===== src/rtl/bicintp_pkg.sv =====
// bicintp_pkg: shared types and constants for the bicubic-interpolation
// sequencer (bicintp_seq) and its tap-address helper.
package bicintp_pkg;

   localparam int FRAC_W = 8;   // fractional bits of the 11.8 / 8.8 coordinates
   localparam int TAPS   = 4;   // column taps per output pixel

   // Source step per destination pixel/row, 8.8 unsigned fixed point.
   typedef logic [15:0] step_t;

   typedef enum logic [2:0] {
      IDLE      = 3'd0,
      WAIT_LINE = 3'd1,
      ISSUE     = 3'd2,
      HOLD      = 3'd3,
      ROW_END   = 3'd4,
      DRAIN     = 3'd5,
      DONE      = 3'd6
   } state_t;

endpackage


===== src/rtl/bicintp_seq_if.sv =====
// bicintp_seq_if: frame control, line-buffer, RAM, datapath and credit
// signals of the bicubic sequencer, bundled with master (sequencer) and
// slave (environment) modports. dbg_state exposes the sequencer FSM.
//
// Handshakes: line_req/line_rdy is level based -- the sequencer holds
// line_req high in WAIT_LINE and moves on only in a cycle where line_rdy is
// sampled high at the clock edge. ram_rd_en and intp_enb are fire-and-forget
// strobes with no ready; flow control comes solely from fifo_afull and the
// pix_vld credit return, both evaluated only at pixel-group boundaries.
interface bicintp_seq_if #(parameter int AW = 11);
   import bicintp_pkg::*;

   logic          start;
   logic [AW-1:0] cfg_src_w;
   logic [AW-1:0] cfg_dst_w;
   logic [AW-1:0] cfg_dst_h;
   step_t         cfg_step_x;
   step_t         cfg_step_y;
   logic          line_req;
   logic [AW-1:0] line_y;
   logic          line_rdy;
   logic          line_adv;
   logic          ram_rd_en;
   logic [AW-1:0] ram_rd_addr;
   logic          intp_enb;
   logic [7:0]    intp_fx;
   logic [7:0]    intp_fy;
   logic [1:0]    intp_tap;
   logic          pix_vld;
   logic          fifo_afull;
   logic          busy;
   logic          done;
   state_t        dbg_state;

   modport master (
      input  start, cfg_src_w, cfg_dst_w, cfg_dst_h, cfg_step_x, cfg_step_y,
      input  line_rdy, pix_vld, fifo_afull,
      output line_req, line_y, line_adv, ram_rd_en, ram_rd_addr,
      output intp_enb, intp_fx, intp_fy, intp_tap, busy, done, dbg_state
   );

   modport slave (
      output start, cfg_src_w, cfg_dst_w, cfg_dst_h, cfg_step_x, cfg_step_y,
      output line_rdy, pix_vld, fifo_afull,
      input  line_req, line_y, line_adv, ram_rd_en, ram_rd_addr,
      input  intp_enb, intp_fx, intp_fy, intp_tap, busy, done, dbg_state
   );

endinterface


===== src/rtl/bicintp_tap_addr.sv =====
// bicintp_tap_addr: column address of tap k around base column, a = base+k-1.
// Build option BICINTP_EDGE_CLAMP_EN: when defined the address is clamped to
// [0, src_w-1]; otherwise it wraps modulo 2^AW (border pixels are garbage).
module bicintp_tap_addr #(
   parameter int AW = 11
) (
   input  logic [AW-1:0] base,
   input  logic [1:0]    tap,
   input  logic [AW-1:0] src_w,
   output logic [AW-1:0] addr
);

`ifdef BICINTP_EDGE_CLAMP_EN
   // Two guard bits: the top bit flags base+k-1 < 0, the next catches sums past 2^AW-1.
   logic [AW+1:0] sum;
   logic [AW-1:0] last_col;

   // Signed tap address, then clamp both ends to the source line.
   always_comb begin
      sum      = {2'b00, base} + {{AW{1'b0}}, tap} - (AW+2)'(1);
      last_col = src_w - AW'(1);
      if (sum[AW+1])
         addr = '0;
      else if (sum[AW:0] > {1'b0, last_col})
         addr = last_col;
      else
         addr = sum[AW-1:0];
   end
`else
   logic unused_src_w;

   assign unused_src_w = ^src_w;
   // Plain modulo-2^AW address; tap 0 at base 0 wraps to the all-ones column.
   assign addr = base + {{(AW-2){1'b0}}, tap} - AW'(1);
`endif

endmodule


===== src/rtl/bicintp_seq.sv =====
// bicintp_seq: walks the destination frame in 11.8 source coordinates and, per
// output pixel, issues four contiguous line-buffer column reads plus the
// matching intp_* strobes (one cycle later, aligned with RAM data).
// Flow control: line_rdy per row, fifo_afull and an in-flight pixel credit
// counter checked only between four-tap groups.
// Build option BICINTP_EDGE_CLAMP_EN selects clamped edge addresses.
module bicintp_seq
   import bicintp_pkg::*;
#(
   parameter int AW           = 11,
   parameter int MAX_INFLIGHT = 8
) (
   input  logic         sys_clk,
   input  logic         sys_rstn,
   bicintp_seq_if.master bus
);

   localparam int ACC_W = AW + FRAC_W;
   localparam int CW    = $clog2(MAX_INFLIGHT + 1);

   state_t           state_q, state_d;
   logic [AW-1:0]    src_w_q, dst_w_q, dst_h_q;
   step_t            step_x_q, step_y_q;
   logic [ACC_W-1:0] x_acc_q, y_acc_q;
   logic [AW-1:0]    col_q, row_q;
   logic [1:0]       tap_q;
   logic [CW-1:0]    inflight_q;
   logic [AW-1:0]    tap_addr;
   logic             issue_ok, last_tap, last_col, last_row;
   logic             tap0_fire, credit_ret;

   assign issue_ok   = !bus.fifo_afull && (inflight_q < CW'(MAX_INFLIGHT));
   assign last_tap   = (tap_q == 2'(TAPS - 1));
   assign last_col   = (col_q == dst_w_q - AW'(1));
   assign last_row   = (row_q == dst_h_q - AW'(1));
   assign tap0_fire  = (state_q == ISSUE) && (tap_q == 2'd0);
   assign credit_ret = bus.pix_vld && (inflight_q != '0);

   bicintp_tap_addr #(.AW(AW)) u_tap_addr (
      .base  (x_acc_q[ACC_W-1:FRAC_W]),
      .tap   (tap_q),
      .src_w (src_w_q),
      .addr  (tap_addr)
   );

   // FSM state register.
   always_ff @(posedge sys_clk or negedge sys_rstn) begin
      if (!sys_rstn) state_q <= IDLE;
      else           state_q <= state_d;
   end

   // FSM next state; a four-tap group always runs to completion.
   always_comb begin
      state_d = state_q;
      case (state_q)
         IDLE:      if (bus.start) state_d = WAIT_LINE;
         WAIT_LINE: if (bus.line_rdy && issue_ok) state_d = ISSUE;
         ISSUE: begin
            if (last_tap) begin
               if (last_col)      state_d = ROW_END;
               else if (issue_ok) state_d = ISSUE;
               else               state_d = HOLD;
            end
         end
         HOLD:      if (issue_ok) state_d = ISSUE;
         ROW_END:   state_d = last_row ? DRAIN : WAIT_LINE;
         DRAIN:     if (inflight_q == '0) state_d = DONE;
         DONE:      state_d = IDLE;
         default:   state_d = IDLE;
      endcase
   end

   // FSM outputs; every one decodes registered state only.
   always_comb begin
      bus.line_req    = (state_q == WAIT_LINE);
      bus.line_y      = y_acc_q[ACC_W-1:FRAC_W];
      bus.line_adv    = (state_q == ROW_END);
      bus.ram_rd_en   = (state_q == ISSUE);
      bus.ram_rd_addr = (state_q == ISSUE) ? tap_addr : '0;
      bus.busy        = (state_q != IDLE);
      bus.done        = (state_q == DONE);
      bus.dbg_state   = state_q;
   end

   // Configuration latch, coordinate accumulators and position counters.
   always_ff @(posedge sys_clk or negedge sys_rstn) begin
      if (!sys_rstn) begin
         src_w_q  <= '0;
         dst_w_q  <= '0;
         dst_h_q  <= '0;
         step_x_q <= '0;
         step_y_q <= '0;
         x_acc_q  <= '0;
         y_acc_q  <= '0;
         col_q    <= '0;
         row_q    <= '0;
         tap_q    <= '0;
      end else begin
         case (state_q)
            IDLE: begin
               if (bus.start) begin
                  src_w_q  <= bus.cfg_src_w;
                  dst_w_q  <= bus.cfg_dst_w;
                  dst_h_q  <= bus.cfg_dst_h;
                  step_x_q <= bus.cfg_step_x;
                  step_y_q <= bus.cfg_step_y;
                  x_acc_q  <= '0;
                  y_acc_q  <= '0;
                  col_q    <= '0;
                  row_q    <= '0;
                  tap_q    <= '0;
               end
            end
            ISSUE: begin
               // tap_q wraps 3 -> 0, so a following group starts at tap 0.
               tap_q <= tap_q + 2'd1;
               if (last_tap) begin
                  x_acc_q <= x_acc_q + ACC_W'(step_x_q);
                  col_q   <= col_q + AW'(1);
               end
            end
            ROW_END: begin
               y_acc_q <= y_acc_q + ACC_W'(step_y_q);
               x_acc_q <= '0;
               col_q   <= '0;
               row_q   <= row_q + AW'(1);
            end
            default: ;
         endcase
      end
   end

   // Pixel credits: +1 on tap 0, -1 on pix_vld, unchanged when both coincide.
   always_ff @(posedge sys_clk or negedge sys_rstn) begin
      if (!sys_rstn)
         inflight_q <= '0;
      else if (tap0_fire && !credit_ret)
         inflight_q <= inflight_q + CW'(1);
      else if (!tap0_fire && credit_ret)
         inflight_q <= inflight_q - CW'(1);
   end

   // Datapath strobes, one cycle behind ram_rd_en to line up with RAM data.
   always_ff @(posedge sys_clk or negedge sys_rstn) begin
      if (!sys_rstn) begin
         bus.intp_enb <= 1'b0;
         bus.intp_tap <= '0;
         bus.intp_fx  <= '0;
         bus.intp_fy  <= '0;
      end else begin
         bus.intp_enb <= (state_q == ISSUE);
         bus.intp_tap <= (state_q == ISSUE) ? tap_q : 2'd0;
         if (tap0_fire) begin
            bus.intp_fx <= x_acc_q[FRAC_W-1:0];
            bus.intp_fy <= y_acc_q[FRAC_W-1:0];
         end
      end
   end

endmodule

===== src/flat_wrapper.sv =====
// flat-port wrapper written by rule: the top's interface ports become plain ports
module bicintp_seq_flat import bicintp_pkg::*;
#(
   parameter int AW           = 11,
   parameter int MAX_INFLIGHT = 8
)
  (sys_clk, sys_rstn, bus_start, bus_cfg_src_w, bus_cfg_dst_w, bus_cfg_dst_h, bus_cfg_step_x, bus_cfg_step_y, bus_line_rdy, bus_pix_vld, bus_fifo_afull, bus_line_req, bus_line_y, bus_line_adv, bus_ram_rd_en, bus_ram_rd_addr, bus_intp_enb, bus_intp_fx, bus_intp_fy, bus_intp_tap, bus_busy, bus_done, bus_dbg_state);
  bicintp_seq_if #(.AW(AW)) bus_i ();
  input  logic sys_clk;
  input  logic sys_rstn;
  input wire logic [$bits(bus_i.start)-1:0] bus_start;
  input wire logic [$bits(bus_i.cfg_src_w)-1:0] bus_cfg_src_w;
  input wire logic [$bits(bus_i.cfg_dst_w)-1:0] bus_cfg_dst_w;
  input wire logic [$bits(bus_i.cfg_dst_h)-1:0] bus_cfg_dst_h;
  input wire logic [$bits(bus_i.cfg_step_x)-1:0] bus_cfg_step_x;
  input wire logic [$bits(bus_i.cfg_step_y)-1:0] bus_cfg_step_y;
  input wire logic [$bits(bus_i.line_rdy)-1:0] bus_line_rdy;
  input wire logic [$bits(bus_i.pix_vld)-1:0] bus_pix_vld;
  input wire logic [$bits(bus_i.fifo_afull)-1:0] bus_fifo_afull;
  output wire logic [$bits(bus_i.line_req)-1:0] bus_line_req;
  output wire logic [$bits(bus_i.line_y)-1:0] bus_line_y;
  output wire logic [$bits(bus_i.line_adv)-1:0] bus_line_adv;
  output wire logic [$bits(bus_i.ram_rd_en)-1:0] bus_ram_rd_en;
  output wire logic [$bits(bus_i.ram_rd_addr)-1:0] bus_ram_rd_addr;
  output wire logic [$bits(bus_i.intp_enb)-1:0] bus_intp_enb;
  output wire logic [$bits(bus_i.intp_fx)-1:0] bus_intp_fx;
  output wire logic [$bits(bus_i.intp_fy)-1:0] bus_intp_fy;
  output wire logic [$bits(bus_i.intp_tap)-1:0] bus_intp_tap;
  output wire logic [$bits(bus_i.busy)-1:0] bus_busy;
  output wire logic [$bits(bus_i.done)-1:0] bus_done;
  output wire logic [$bits(bus_i.dbg_state)-1:0] bus_dbg_state;
  assign bus_i.start = bus_start;
  assign bus_i.cfg_src_w = bus_cfg_src_w;
  assign bus_i.cfg_dst_w = bus_cfg_dst_w;
  assign bus_i.cfg_dst_h = bus_cfg_dst_h;
  assign bus_i.cfg_step_x = bus_cfg_step_x;
  assign bus_i.cfg_step_y = bus_cfg_step_y;
  assign bus_i.line_rdy = bus_line_rdy;
  assign bus_i.pix_vld = bus_pix_vld;
  assign bus_i.fifo_afull = bus_fifo_afull;
  assign bus_line_req = bus_i.line_req;
  assign bus_line_y = bus_i.line_y;
  assign bus_line_adv = bus_i.line_adv;
  assign bus_ram_rd_en = bus_i.ram_rd_en;
  assign bus_ram_rd_addr = bus_i.ram_rd_addr;
  assign bus_intp_enb = bus_i.intp_enb;
  assign bus_intp_fx = bus_i.intp_fx;
  assign bus_intp_fy = bus_i.intp_fy;
  assign bus_intp_tap = bus_i.intp_tap;
  assign bus_busy = bus_i.busy;
  assign bus_done = bus_i.done;
  assign bus_dbg_state = bus_i.dbg_state;
  bicintp_seq #(.AW(AW), .MAX_INFLIGHT(MAX_INFLIGHT)) u_core (.sys_clk(sys_clk), .sys_rstn(sys_rstn), .bus(bus_i));
endmodule

===== config.mk =====
export PLATFORM = asap7
export DESIGN_NAME = bicintp_seq_flat
export DESIGN_NICKNAME = d
export VERILOG_FILES = /design/src/rtl/bicintp_pkg.sv /design/src/rtl/bicintp_seq_if.sv /design/src/rtl/bicintp_tap_addr.sv /design/src/rtl/bicintp_seq.sv /design/src/flat_wrapper.sv
export SDC_FILE = /design/constraint.sdc
export NUM_CORES = 1
export LEC_CHECK = 0
export ABC_AREA = 1
export CAP_MARGIN = 20
export CELL_PAD_IN_SITES_DETAIL_PLACEMENT = 1
export CELL_PAD_IN_SITES_GLOBAL_PLACEMENT = 1
export CORE_MARGIN = 1
export CORE_UTILIZATION = 25
export CORNER = BC
export CTS_CLUSTER_SIZE = 25
export DETAILED_ROUTE_END_ITERATION = 8
export DONT_BUFFER_PORTS = 1
export PLACE_DENSITY_LB_ADDON = 0.1
export RECOVER_POWER = 50
export SYNTH_ARGS = -nofsm -noshare
export SYNTH_HDL_FRONTEND = slang
export SYNTH_SLANG_ARGS = --single-unit

===== constraint.sdc =====
# times in ps, capacitances in fF
create_clock -name sys_clk -period 270 [get_ports sys_clk]
set_input_delay 13.5 -clock sys_clk [delete_from_list [all_inputs] [get_ports sys_clk]]
set_output_delay 13.5 -clock sys_clk [all_outputs]
set_load 2 [all_outputs]

==> results of run 1 <==
==> worst max-delay path, stage by stage (launching register included) <==
cell         delay, ps
DFFASRHQNx1         51
AND2x2              23
INVx2                7
AND2x4              15
NOR2x2               8
FAx1                16
INVx1               12
AND2x4              17
NAND2x2              8
OAI21x1             12
AOI22x1             16
AOI21x1              9
OA21x2              16
==> logic make-up after synthesis <==
group	count (synthesis)	share of synthesized area, %
simple gates	364	23.3
compound gates	268	19.8
buf+inv	235	8.45
flops	142	37.2
xor+xnor	88	9.75
fa+ha+maj	13	1.43
other cells	1	0.0302
==> through the flow <==
stage | hold slack [ps] | util [%] | TNS, ps
floorplan | -3.40 | - | 0
global placement | 10.1 | 27.0 | 0
global route | 2.16 | 31.9 | -82.6
CTS | 0.151 | 31.8 | -74.4
finish | 6.27 | 31.9 | -31.6
detailed placement | 8.28 | 27.0 | 0
==> report_power, final <==
part | internal (mW) | total, mW | switching, mW
registers | 1.14 | 1.45 | 0.318
logic | 1.95 | 4.05 | 2.10
clock network | 0.726 | 1.11 | 0.386
==> layer usage <==
metal  GRT usage, %  vias up  share of wire, %
M7                0        -                 0
M6                0        0                 0
M5             1.65        0               2.1
M4             2.49       86               5.6
M3             15.0      293                51
M2             15.3     6152                41
M1                -     4197                 -
==> flip-flops by register name (all words and copies together), names as in the netlist <==
| name | count |
|---|---|
| u_core.bus.dbg_state | 3 |
| u_core.col_q | 11 |
| u_core.dst_w_q | 11 |
| u_core.bus.intp_fx | 8 |
| u_core.x_acc_q | 19 |
| u_core.bus.intp_tap | 2 |
| u_core.bus.intp_enb | 1 |
| u_core.inflight_q | 4 |
| u_core.bus.intp_fy | 8 |
| u_core.dst_h_q | 11 |
| u_core.step_y_q | 16 |
| u_core.row_q | 11 |
| u_core.y_acc_q | 19 |
| u_core.tap_q | 2 |
| u_core.step_x_q | 16 |
==> what timing repair did <==
item,4_1_cts,5_1_grt
hold buffers,254,0
setup endpoints to repair,8,6
pin swaps,8,10
setup buffers,12,6
endpoints found under the hold margin,203,0
==> layout by cell type (no fill, tap or decap), drive strengths merged, types with 30 or more instances in the layout <==
cell       count
AND2          44
OAI21         49
AO21         104
OA21          30
AND3          64
DFFASRHQN    142
XOR2          66
AOI21         46
NOR2         131
INV          191
NAND2         92
BUF          323
TIEHI        142
==> area by class of cell <==
| type | count | area, sq um | share of cell area (%) |
|---|---|---|---|
| well taps | 176 | 5.13 | 2.81 |
| tie cells | 142 | 6.21 | 3.41 |
| multi-input cells | 733 | 78.9 | 43.3 |
| flip-flops and latches | 142 | 53.8 | 29.5 |
| clock inverters | 7 | 0.569 | 0.312 |
| inverters | 184 | 8.25 | 4.53 |
| repair buffers | 299 | 22.7 | 12.5 |
| clock buffers | 24 | 6.72 | 3.69 |
==> final timing paths <==
check | startpoint | end | slack [ps]
hold / removal | bus_pix_vld | u_core.inflight_q[3]$_DFFE_PN0P_ | 6
hold reg to reg | u_core.y_acc_q[1]$_DFFE_PN0P_ | u_core.y_acc_q[1]$_DFFE_PN0P_ | 41
min in group asynchronous | sys_rstn | u_core.x_acc_q[15]$_DFFE_PN0P_ | 64
max in group asynchronous | sys_rstn | u_core.dst_h_q[8]$_DFFE_PN0P_ | 81
setup reg to reg | u_core.dst_w_q[1]$_DFFE_PN0P_ | u_core.bus.dbg_state[0]$_DFFE_PN0P_ | 15
setup / recovery | u_core.tap_q[1]$_DFFE_PN0P_ | bus_ram_rd_addr[9] | -13
==> summary.md, run 1 <==
| Metric | Value |
|---|---|
| Leak | between 100 and 150 nW |
| CP required | approximately 260 ps |
| Total power | about 6.6 mW |
| Top cell type by total area after synthesis | DFFASRHQNx1 |
| Fillers | 3300 |
| Synth Cell Area | 145 sq um |
| Final Skew | 11.3 ps |
| Clock transition at the registers of the reported paths | roughly 11 ps |
| Relative slew slack | -36.4% |
| Ys flop type | DFFASRHQNx1 |
| Drt pass-1 iters | 3 |
| Core ar. | 571 sq um |
| Top cell type's share of synthesized area | 37.2% |
| Tmin final | 283 ps |
| Max VDD drop | between 6000 and 7000 uV |
| Share of cells above drive strength 1 | 34.0% |
| Wire length per cell | approximately 2.2 um |
| M3 wire length | between 1500 and 2000 um |
| Crit. End Element | primary output |
| Via density | 6.28 |
| Fin cells | ~1700 |
| Max Slew Vio Count | 105 |
| Startpoint types | register |
| Initial DRC Count | about 210 |
| Max Fanout on Critical Path | 4 |
| Layout area overhead | 26.0% |
| Antenna diodes | 0 |
| RSZ-0062 raised after global routing | true |
| Clk Latency, worst-skew pair | ~66 ps |
| Synth unique cells | 38 |
| Async set-reset flop share out of synthesis | 100% |
| Worst path arrival time | ~270 ps |
| Die Ht | between 20 and 30 um |
| Starting Density | between 20% and 30% |
| Fin worst setup slack | -12.7 ps |
| TritonCTS clock tree | built |
| Placed Cells | about 1400 |
| Pin count of the biggest net entering global routing | between 100 and 150 |
| Congestion Overflow GR | 0 |
| Total CTS buffers | 17 |
| MaxCap Viol Count | 1 |
| Power per cell area | about 36000 nW/um^2 |
| Yosys Warn Count | 1 |
| Synth area leaders | DFFASRHQNx1 37%, NOR2x1 7.9%, XOR2x2 7.3%, AO21x1 6.2%, NAND2x1 5.6% |
| Via count | 10700 |
| Root Driver | BUFx8 |
| Die width | around 26 um |
| DP Wirelength | about 2700 um |
| Vias in the first global route | 10800 |
| DIE AREA | approximately 680 sq um |
| Register bit count reported by yosys | 142 |
| FP Rows | 88 |
| Top post-synthesis cells by count | 180 x INVx1, 142 x DFFASRHQNx1, 130 x NOR2x1 |
| Clock tree buffer depth | 2 |
| Wire length on M4 | 214 um |
| Failing checks | capacitance limit, slew limit, setup timing |
| GPL Wtd Cong | roughly 0.53 |
| Syn Area/Cell | between 0.1 and 0.15 sq um |
| ANT nets after route | 0 |
| All-Layer GR Usage | ~7% |
| Worst min path class | primary input to register |
| Fmax | 3540 MHz |
| Post-Place Cell Area | 154 sq um |
| IO Port Bufs | 0 |
| Seq/Total Area, Yosys | between 30% and 40% |
| Final Cell Area | roughly 180 sq um |
| Final setup vio count | 3 |
| Outcome | finished, violations left |
| Fin crit share | 105% |
| Worst Tran Pin Value | ~440 ps |
| Final net count | 1595 |
| First-pass GRT wire length | ~5800 um |
| DP Worst Slack | 5.73 ps |
| DRC errors left | 0 |
| Clk sinks | 142 |
| I/O pins | 120 |
| Hold depth | 5 |
| Post-Route WL | approximately 3800 um |
| Final Hold Violating Endpoints | 0 |
| Htree depth | 4 |
| M2 Wirelength | 1580 um |
| Most frequent cell after synthesis | INVx1 |
| FF-to-FF path depth | 10 |
| Critical setup path kind | register to primary output |
| Post-Syn Instances | 1111 |
No activity file was read; power rests on OpenSTA's default activity.
==> inputs of run 2 (changes only) <==
Settings changed: PLACE_DENSITY_LB_ADDON 0.1 to 0.15.
==> summary.md, run 2 (same netlist as run 1, synthesis figures left out) <==
| Metric | Value |
|---|---|
| Outcome | finished, violations left (unchanged) |
| Failing checks | slew limit, setup timing (was capacitance limit, slew limit, setup timing) |
| Fillers | 3256 (was 3300) |
| Clk sinks | 142 (unchanged) |
| Initial DRC Count | 142 (was 207) |
| Post-Route WL | 3800 um (was 3830 um) |
| M3 Usage GRT | 14.6% (was 15.0%) |
| Max Slew Vio Count | 8 (was 105) |
| Buffers & Inverters on Critical Path | 2 (unchanged) |
| Root Driver | BUFx8 (unchanged) |
| Htree depth | 4 (unchanged) |
| Fmax | 3550 MHz (was 3540 MHz) |
| Clock tree buffer depth | 2 (unchanged) |
| Die width | 26.1 um (unchanged) |
| DP Worst Slack | 4.83 ps (was 5.73 ps) |
| Core ar. | 571 sq um (unchanged) |
| CP top delay family | simple AND/OR/NAND/NOR gates (unchanged) |
| Starting Density | 25.3% (unchanged) |
| First-pass GRT wire length | 5800 um (was 5830 um) |
| Drt pass-1 iters | 3 (unchanged) |
| Die Ht | 26.1 um (unchanged) |
| DRC errors left | 0 (unchanged) |
| Commonest non-fill, non-tap cell in the layout | BUFx2 (unchanged) |
| Max Fanout on Critical Path | 3 (was 4) |
| Most numerous cell on the critical path | AND2x4 (unchanged) |
| CP required | 257 ps (about the same) |
| Clock transition at the registers of the reported paths | 11 ps (about the same) |
| Pin count of the biggest net entering global routing | 74 (was 105) |
| Wire length per cell | 2.23 um (was 2.24 um) |
| Worst min path class | primary input to register (unchanged) |
| MaxCap Viol Count | 0 (was 1) |
| Startpoint types | register (unchanged) |
| RSZ-0062 raised after global routing | true (unchanged) |
| DIE AREA | 679 sq um (unchanged) |
| Crit path largest cell delay | 49 ps (was 51 ps) |
| Register area | 53.8 sq um (unchanged) |
| Antenna diodes | 0 (unchanged) |
| Via count | 10700 (about the same) |
| Via density | 6.26 (was 6.28) |
| Final net count | 1590 (was 1595) |
| Final Skew | 17.9 ps (was 11.3 ps) |
| Worst Tran Pin Value | 321 ps (was 437 ps) |
| All-Layer GR Usage | 7.02% (was 7.08%) |
| IO Port Bufs | 0 (unchanged) |
| Final Hold Violating Endpoints | 0 (unchanged) |
| ANT nets after route | 0 (unchanged) |
| Clk Latency, worst-skew pair | 72 ps (was 66 ps) |
| Vias in the first global route | 10600 (was 10800) |
| I/O pins | 120 (unchanged) |
| Setup TNS | -27.3 ps (was -31.6 ps) |
| Final setup vio count | 3 (unchanged) |
| GPL Wtd Cong | 0.537 (was 0.531) |
| Layout area overhead | 25.8% (was 26.0%) |
| Crit-path cells | AND2x2, INVx2, AND2x4, NOR2x2, FAx1, INVx1, AND2x4, NAND2x2, OAI21x1, AOI22x1, AOI21x1, OA21x2 (unchanged) |
| Fin crit share | 104% (was 105%) |
| TritonCTS clock tree | built (unchanged) |
| Leak | 100 nW (about the same) |
| Fin worst setup slack | -11.8 ps (was -12.7 ps) |
| GR M4 Demand/Resource | 2.40% (was 2.49%) |
| DP Wirelength | 2640 um (was 2690 um) |
| Multi-input gate area | 78.9 sq um (about the same) |
| FP Rows | 88 (unchanged) |
| Worst path arrival time | 268 ps (was 269 ps) |
| CP max stage cell | DFFASRHQNx1 (unchanged) |
| Tmin final | 282 ps (was 283 ps) |
| Total CTS buffers | 17 (unchanged) |
| Busiest grt layer | M2 (unchanged) |
| Max VDD drop | 6560 uV (was 6920 uV) |
| Relative slew slack | -0.372% (was -36.4%) |
| Power per cell area | 35400 nW/um^2 (was 36300 nW/um^2) |
| M2 Resource Use GR | 15.3% (about the same) |
| Biggest regs | u_core.x_acc_q: 19 flops, u_core.y_acc_q: 19 flops (unchanged) |
| Share of cells above drive strength 1 | 33.8% (was 34.0%) |
| Congestion Overflow GR | 0 (unchanged) |
| Critical setup path kind | register to primary output (unchanged) |
| Crit. End Element | primary output (unchanged) |
| Most frequent cells in the layout | 259 x BUFx2, 174 x INVx1, 142 x DFFASRHQNx1, 142 x TIEHIx1, 129 x NOR2x1 (was 255 x BUFx2, 175 x INVx1, 142 x DFFASRHQNx1, 142 x TIEHIx1, 129 x NOR2x1) |
## run 2: changes by cell type in the layout (fill, tap and decap cells not counted), sizes merged
| cell | delta |
|---|---|
| BUF | -4 |
| INV | -1 |
## run 2: path summary, 6_finish.rpt
check	from	end	slack [ps]	depth (start not counted)
min in group asynchronous	sys_rstn	u_core.x_acc_q[0]$_DFFE_PN0P_	38	4
max in group asynchronous	sys_rstn	u_core.step_y_q[1]$_DFFE_PN0P_	70	5
hold / removal	bus_cfg_dst_h[2]	u_core.dst_h_q[2]$_DFFE_PN0P_	1	6
setup / recovery	u_core.tap_q[1]$_DFFE_PN0P_	bus_ram_rd_addr[9]	-12	12
hold reg to reg	u_core.tap_q[1]$_DFFE_PN0P_	u_core.bus.intp_tap[1]$_DFF_PN0_	40	2
setup reg to reg	u_core.bus.dbg_state[1]$_DFFE_PN0P_	u_core.row_q[5]$_DFFE_PN0P_	7	7
## run 2: per-layer routing
metal / share of wire, % / vias up / routed length (um)
M7: 0 / - / 0
M6: 0 / 0 / 0
M5: 2.7 / 0 / 101
M4: 5.4 / 82 / 206
M3: 50 / 319 / 1910
M2: 42 / 6070 / 1580
M1: - / 4187 / -
## run 2: timing repair
action	CTS	global route
hold endpoints to repair	204	8
pin swaps	6	6
hold buffers	253	5
setup buffers	10	3
endpoints found under the setup margin	9	70
## run 2: worst register-to-register path: stages (launching register included)
cell and delay, ps:
DFFASRHQNx1 50, BUFx3 24, AND3x1 20, BUFx6f 23
AND2x4 29, BUFx8 29, AO21x1 57, NOR2x1 8
## run 2: final cells by class
class | instances | share of cell area (%)
clock buffer | 25 | 3.76
tie | 142 | 3.41
timing repair buffer | 294 | 12.2
sequential | 142 | 29.6
multi-input combinational | 733 | 43.4
clock inverter | 6 | 0.296
inverter | 184 | 4.57
tap | 176 | 2.82
## run 2: power by group
part	switching [mW]	leakage, nW	total (mW)	internal (mW)
combinational	2.06	77.4	3.87	1.81
sequential	0.319	15.4	1.45	1.13
clock	0.394	7.19	1.13	0.740
total	2.77	100	6.45	3.69
## run 2: per-stage QoR
step | instances | power, mW | util, % | area [sq um] | hold WS [ps]
floorplan | 1252 | 4.65 | - | 151 | -3.40
global placement | 1400 | 5.00 | 27.0 | 154 | 4.45
detailed placement | 1400 | 5.01 | 27.0 | 154 | 4.60
CTS | 1694 | 6.50 | 31.8 | 181 | 0.354
global route | 1702 | 6.75 | 31.9 | 182 | 0.0927
finish | 1702 | 6.45 | 31.9 | 182 | 1.44
==> inputs of run 3 (changes only) <==
Clock period 270 ps to 260 ps, I/O delays scaled along.
==> summary.md, run 3 (same netlist as run 1, synthesis figures left out) <==
| Metric | Value |
|---|---|
| I/O pins | 120 (unchanged) |
| Fin cells | 1723 (was 1702) |
| Crit. End Element | primary output (unchanged) |
| Final Cell Area | 183 sq um (was 182 sq um) |
| Max Fanout on Critical Path | 3 (unchanged) |
| Clk sinks | 142 (unchanged) |
| Most frequent cells in the layout | 262 x BUFx2, 174 x INVx1, 142 x DFFASRHQNx1, 142 x TIEHIx1, 129 x NOR2x1 (was 259 x BUFx2, 174 x INVx1, 142 x DFFASRHQNx1, 142 x TIEHIx1, 129 x NOR2x1) |
| Fin Hold WS | 2.36 ps (was 1.44 ps) |
| M2 Wirelength | 1610 um (was 1580 um) |
| Final setup vio count | 4 (was 3) |
| Net Switching | 2.89 mW (was 2.77 mW) |
| Total CTS buffers | 17 (unchanged) |
| DIE AREA | 679 sq um (unchanged) |
| Initial DRC Count | 114 (was 142) |
| Comb power frac | 61.7% (was 59.9%) |
| Drt pass-1 iters | 4 (was 3) |
| Via count | 10900 (was 10700) |
| Post-Route WL | 3900 um (was 3800 um) |
| Congestion Overflow GR | 0 (unchanged) |
| Worst min path class | primary input to register (unchanged) |
| GPL Wtd Cong | 0.546 (was 0.537) |
| First-pass GRT wire length | 5910 um (was 5800 um) |
| FP Rows | 88 (unchanged) |
| Die width | 26.1 um (unchanged) |
| Biggest regs | u_core.x_acc_q: 19 flops, u_core.y_acc_q: 19 flops (unchanged) |
| Core ar. | 571 sq um (unchanged) |
| Outcome | finished, violations left (unchanged) |
| Clock tree buffer depth | 2 (unchanged) |
| DP Worst Slack | 11.6 ps (was 4.83 ps) |
| Vias in the first global route | 10800 (was 10600) |
| ANT nets after route | 0 (unchanged) |
| Wire length on M4 | 206 um (unchanged) |
| Htree depth | 4 (unchanged) |
| Worst Tran Pin Value | 325 ps (was 321 ps) |
| Pin count of the biggest net entering global routing | 75 (was 74) |
| Max Slew Vio Count | 24 (was 8) |
| Fillers | 3335 (was 3256) |
| Root Driver | BUFx8 (unchanged) |
| Wire length per cell | 2.27 um (was 2.23 um) |
| Tmin final | around 280 ps |
| DRC errors left | 0 (unchanged) |
| Post-Place Cell Area | 155 sq um (was 154 sq um) |
| Switch share | 42.8% (was 42.9%) |
| RSZ-0062 raised after global routing | true (unchanged) |
| Clk Latency, worst-skew pair | 63 ps (was 72 ps) |
| Fin crit share | 108% |
| Fin worst setup slack | -21.9 ps (was -11.8 ps) |
| Power share of the clock group | 16.1% (was 17.6%) |
| M3 wire length | 1980 um (was 1910 um) |
| Final Hold Violating Endpoints | 0 (unchanged) |
| Placed Cells | 1411 (was 1400) |
| Sequential share of power | 22.2% (was 22.5%) |
| Critical setup path kind | register to primary output (unchanged) |
| Fmax | 3550 MHz |
| Power per cell area | 36800 nW/um^2 (was 35400 nW/um^2) |
| CP required | 247 ps (was 257 ps) |
| Commonest non-fill, non-tap cell in the layout | BUFx2 (unchanged) |
| Max VDD drop | 8610 uV (was 6560 uV) |
| Share of cells above drive strength 1 | 34.8% (was 33.8%) |
| TritonCTS clock tree | built (unchanged) |
| Via density | 6.34 (was 6.26) |
| Failing checks | slew limit, setup timing (unchanged) |
| Final Skew | 5.55 ps (was 17.9 ps) |
| Setup TNS | -70.6 ps (was -27.3 ps) |
| Antenna diodes | 0 (unchanged) |
| Clock transition at the registers of the reported paths | 10 ps (was 11 ps) |
| Internal | 3.86 mW (was 3.69 mW) |
| Relative slew slack | -1.61% (was -0.372%) |
| Starting Density | 25.3% (unchanged) |
| Startpoint types | register (unchanged) |
| Leak | 102 nW (was 100 nW) |
| DP Wirelength | 2700 um (was 2640 um) |
| Die Ht | 26.1 um (unchanged) |
| Worst path arrival time | 269 ps (was 268 ps) |
| MaxCap Viol Count | 0 (unchanged) |
| Layout area overhead | 26.8% (was 25.8%) |
| IO Port Bufs | 0 (unchanged) |
| Final net count | 1611 (was 1590) |
| All-Layer GR Usage | 7.17% (was 7.02%) |
## run 3: layer usage
metal	share of wire, %	vias to the layer above	track usage (%)
M6	0	0	0
M4	5.3	90	2.50
M5	2.7	0	1.71
M7	0	-	0
M2	41	6302	15.4
M3	51	310	15.2
M1	-	4229	-
## run 3: timing repair
item,4_1_cts,5_1_grt
endpoints found under the hold margin,203,0
setup buffers,20,5
gates cloned,0,1
setup endpoints to repair,9,8
pin swaps,12,13
hold buffers,255,0
## run 3: layout make-up
cell class / instances / area (sq um) / area share (%)
well taps: 176 / 5.13 / 2.80
multi-input cells: 733 / 79.1 / 43.1
flip-flops and latches: 142 / 53.8 / 29.3
inverters: 184 / 8.30 / 4.52
repair buffers: 315 / 24.2 / 13.2
clock inverters: 5 / 0.365 / 0.199
clock buffers: 26 / 6.43 / 3.50
tie cells: 142 / 6.21 / 3.39
## run 3: final timing paths
kind	start	endpoint	slack [ps]	depth (start not counted)
max reg2reg	u_core.bus.dbg_state[1]$_DFFE_PN0P_	u_core.inflight_q[3]$_DFFE_PN0P_	10	11
min reg2reg	u_core.y_acc_q[1]$_DFFE_PN0P_	u_core.y_acc_q[1]$_DFFE_PN0P_	40	1
max	u_core.tap_q[1]$_DFFE_PN0P_	bus_ram_rd_addr[9]	-22	12
max in group asynchronous	sys_rstn	u_core.y_acc_q[8]$_DFFE_PN0P_	37	6
min in group asynchronous	sys_rstn	u_core.x_acc_q[12]$_DFFE_PN0P_	41	4
min	bus_cfg_dst_h[4]	u_core.dst_h_q[4]$_DFFE_PN0P_	2	5
## run 3: metrics by stage
| step | total power, mW | util [%] |
|---|---|---|
| 2_1_floorplan | 4.83 | - |
| 3_3_place_gp | 5.23 | 27.2 |
| 3_5_place_dp | 5.25 | 27.2 |
| 4_1_cts | 6.78 | 32.0 |
| 5_1_grt | 7.07 | 32.1 |
| 6_report | 6.75 | 32.1 |
## run 3: worst max-delay path: stages (launching register included)
cell         delay (ps)
DFFASRHQNx1          48
AND2x2               21
INVx2                 7
AND2x4               15
NOR2x2                9
FAx1                 18
INVx1                12
AND2x4               17
NAND2x2               8
OAI21x1              12
AOI22x1              16
AOI21x1               8
OA21x2               15
## run 3: power groups by stage
stage          registers, mW  logic, mW  clock network (mW)
2_1_floorplan           1.47       3.35                   0
3_3_place_gp            1.53       3.70                   0
3_5_place_dp            1.53       3.72                   0
4_1_cts                 1.50       4.16                1.12
5_1_grt                 1.53       4.40                1.14
6_report                1.50       4.17                1.09
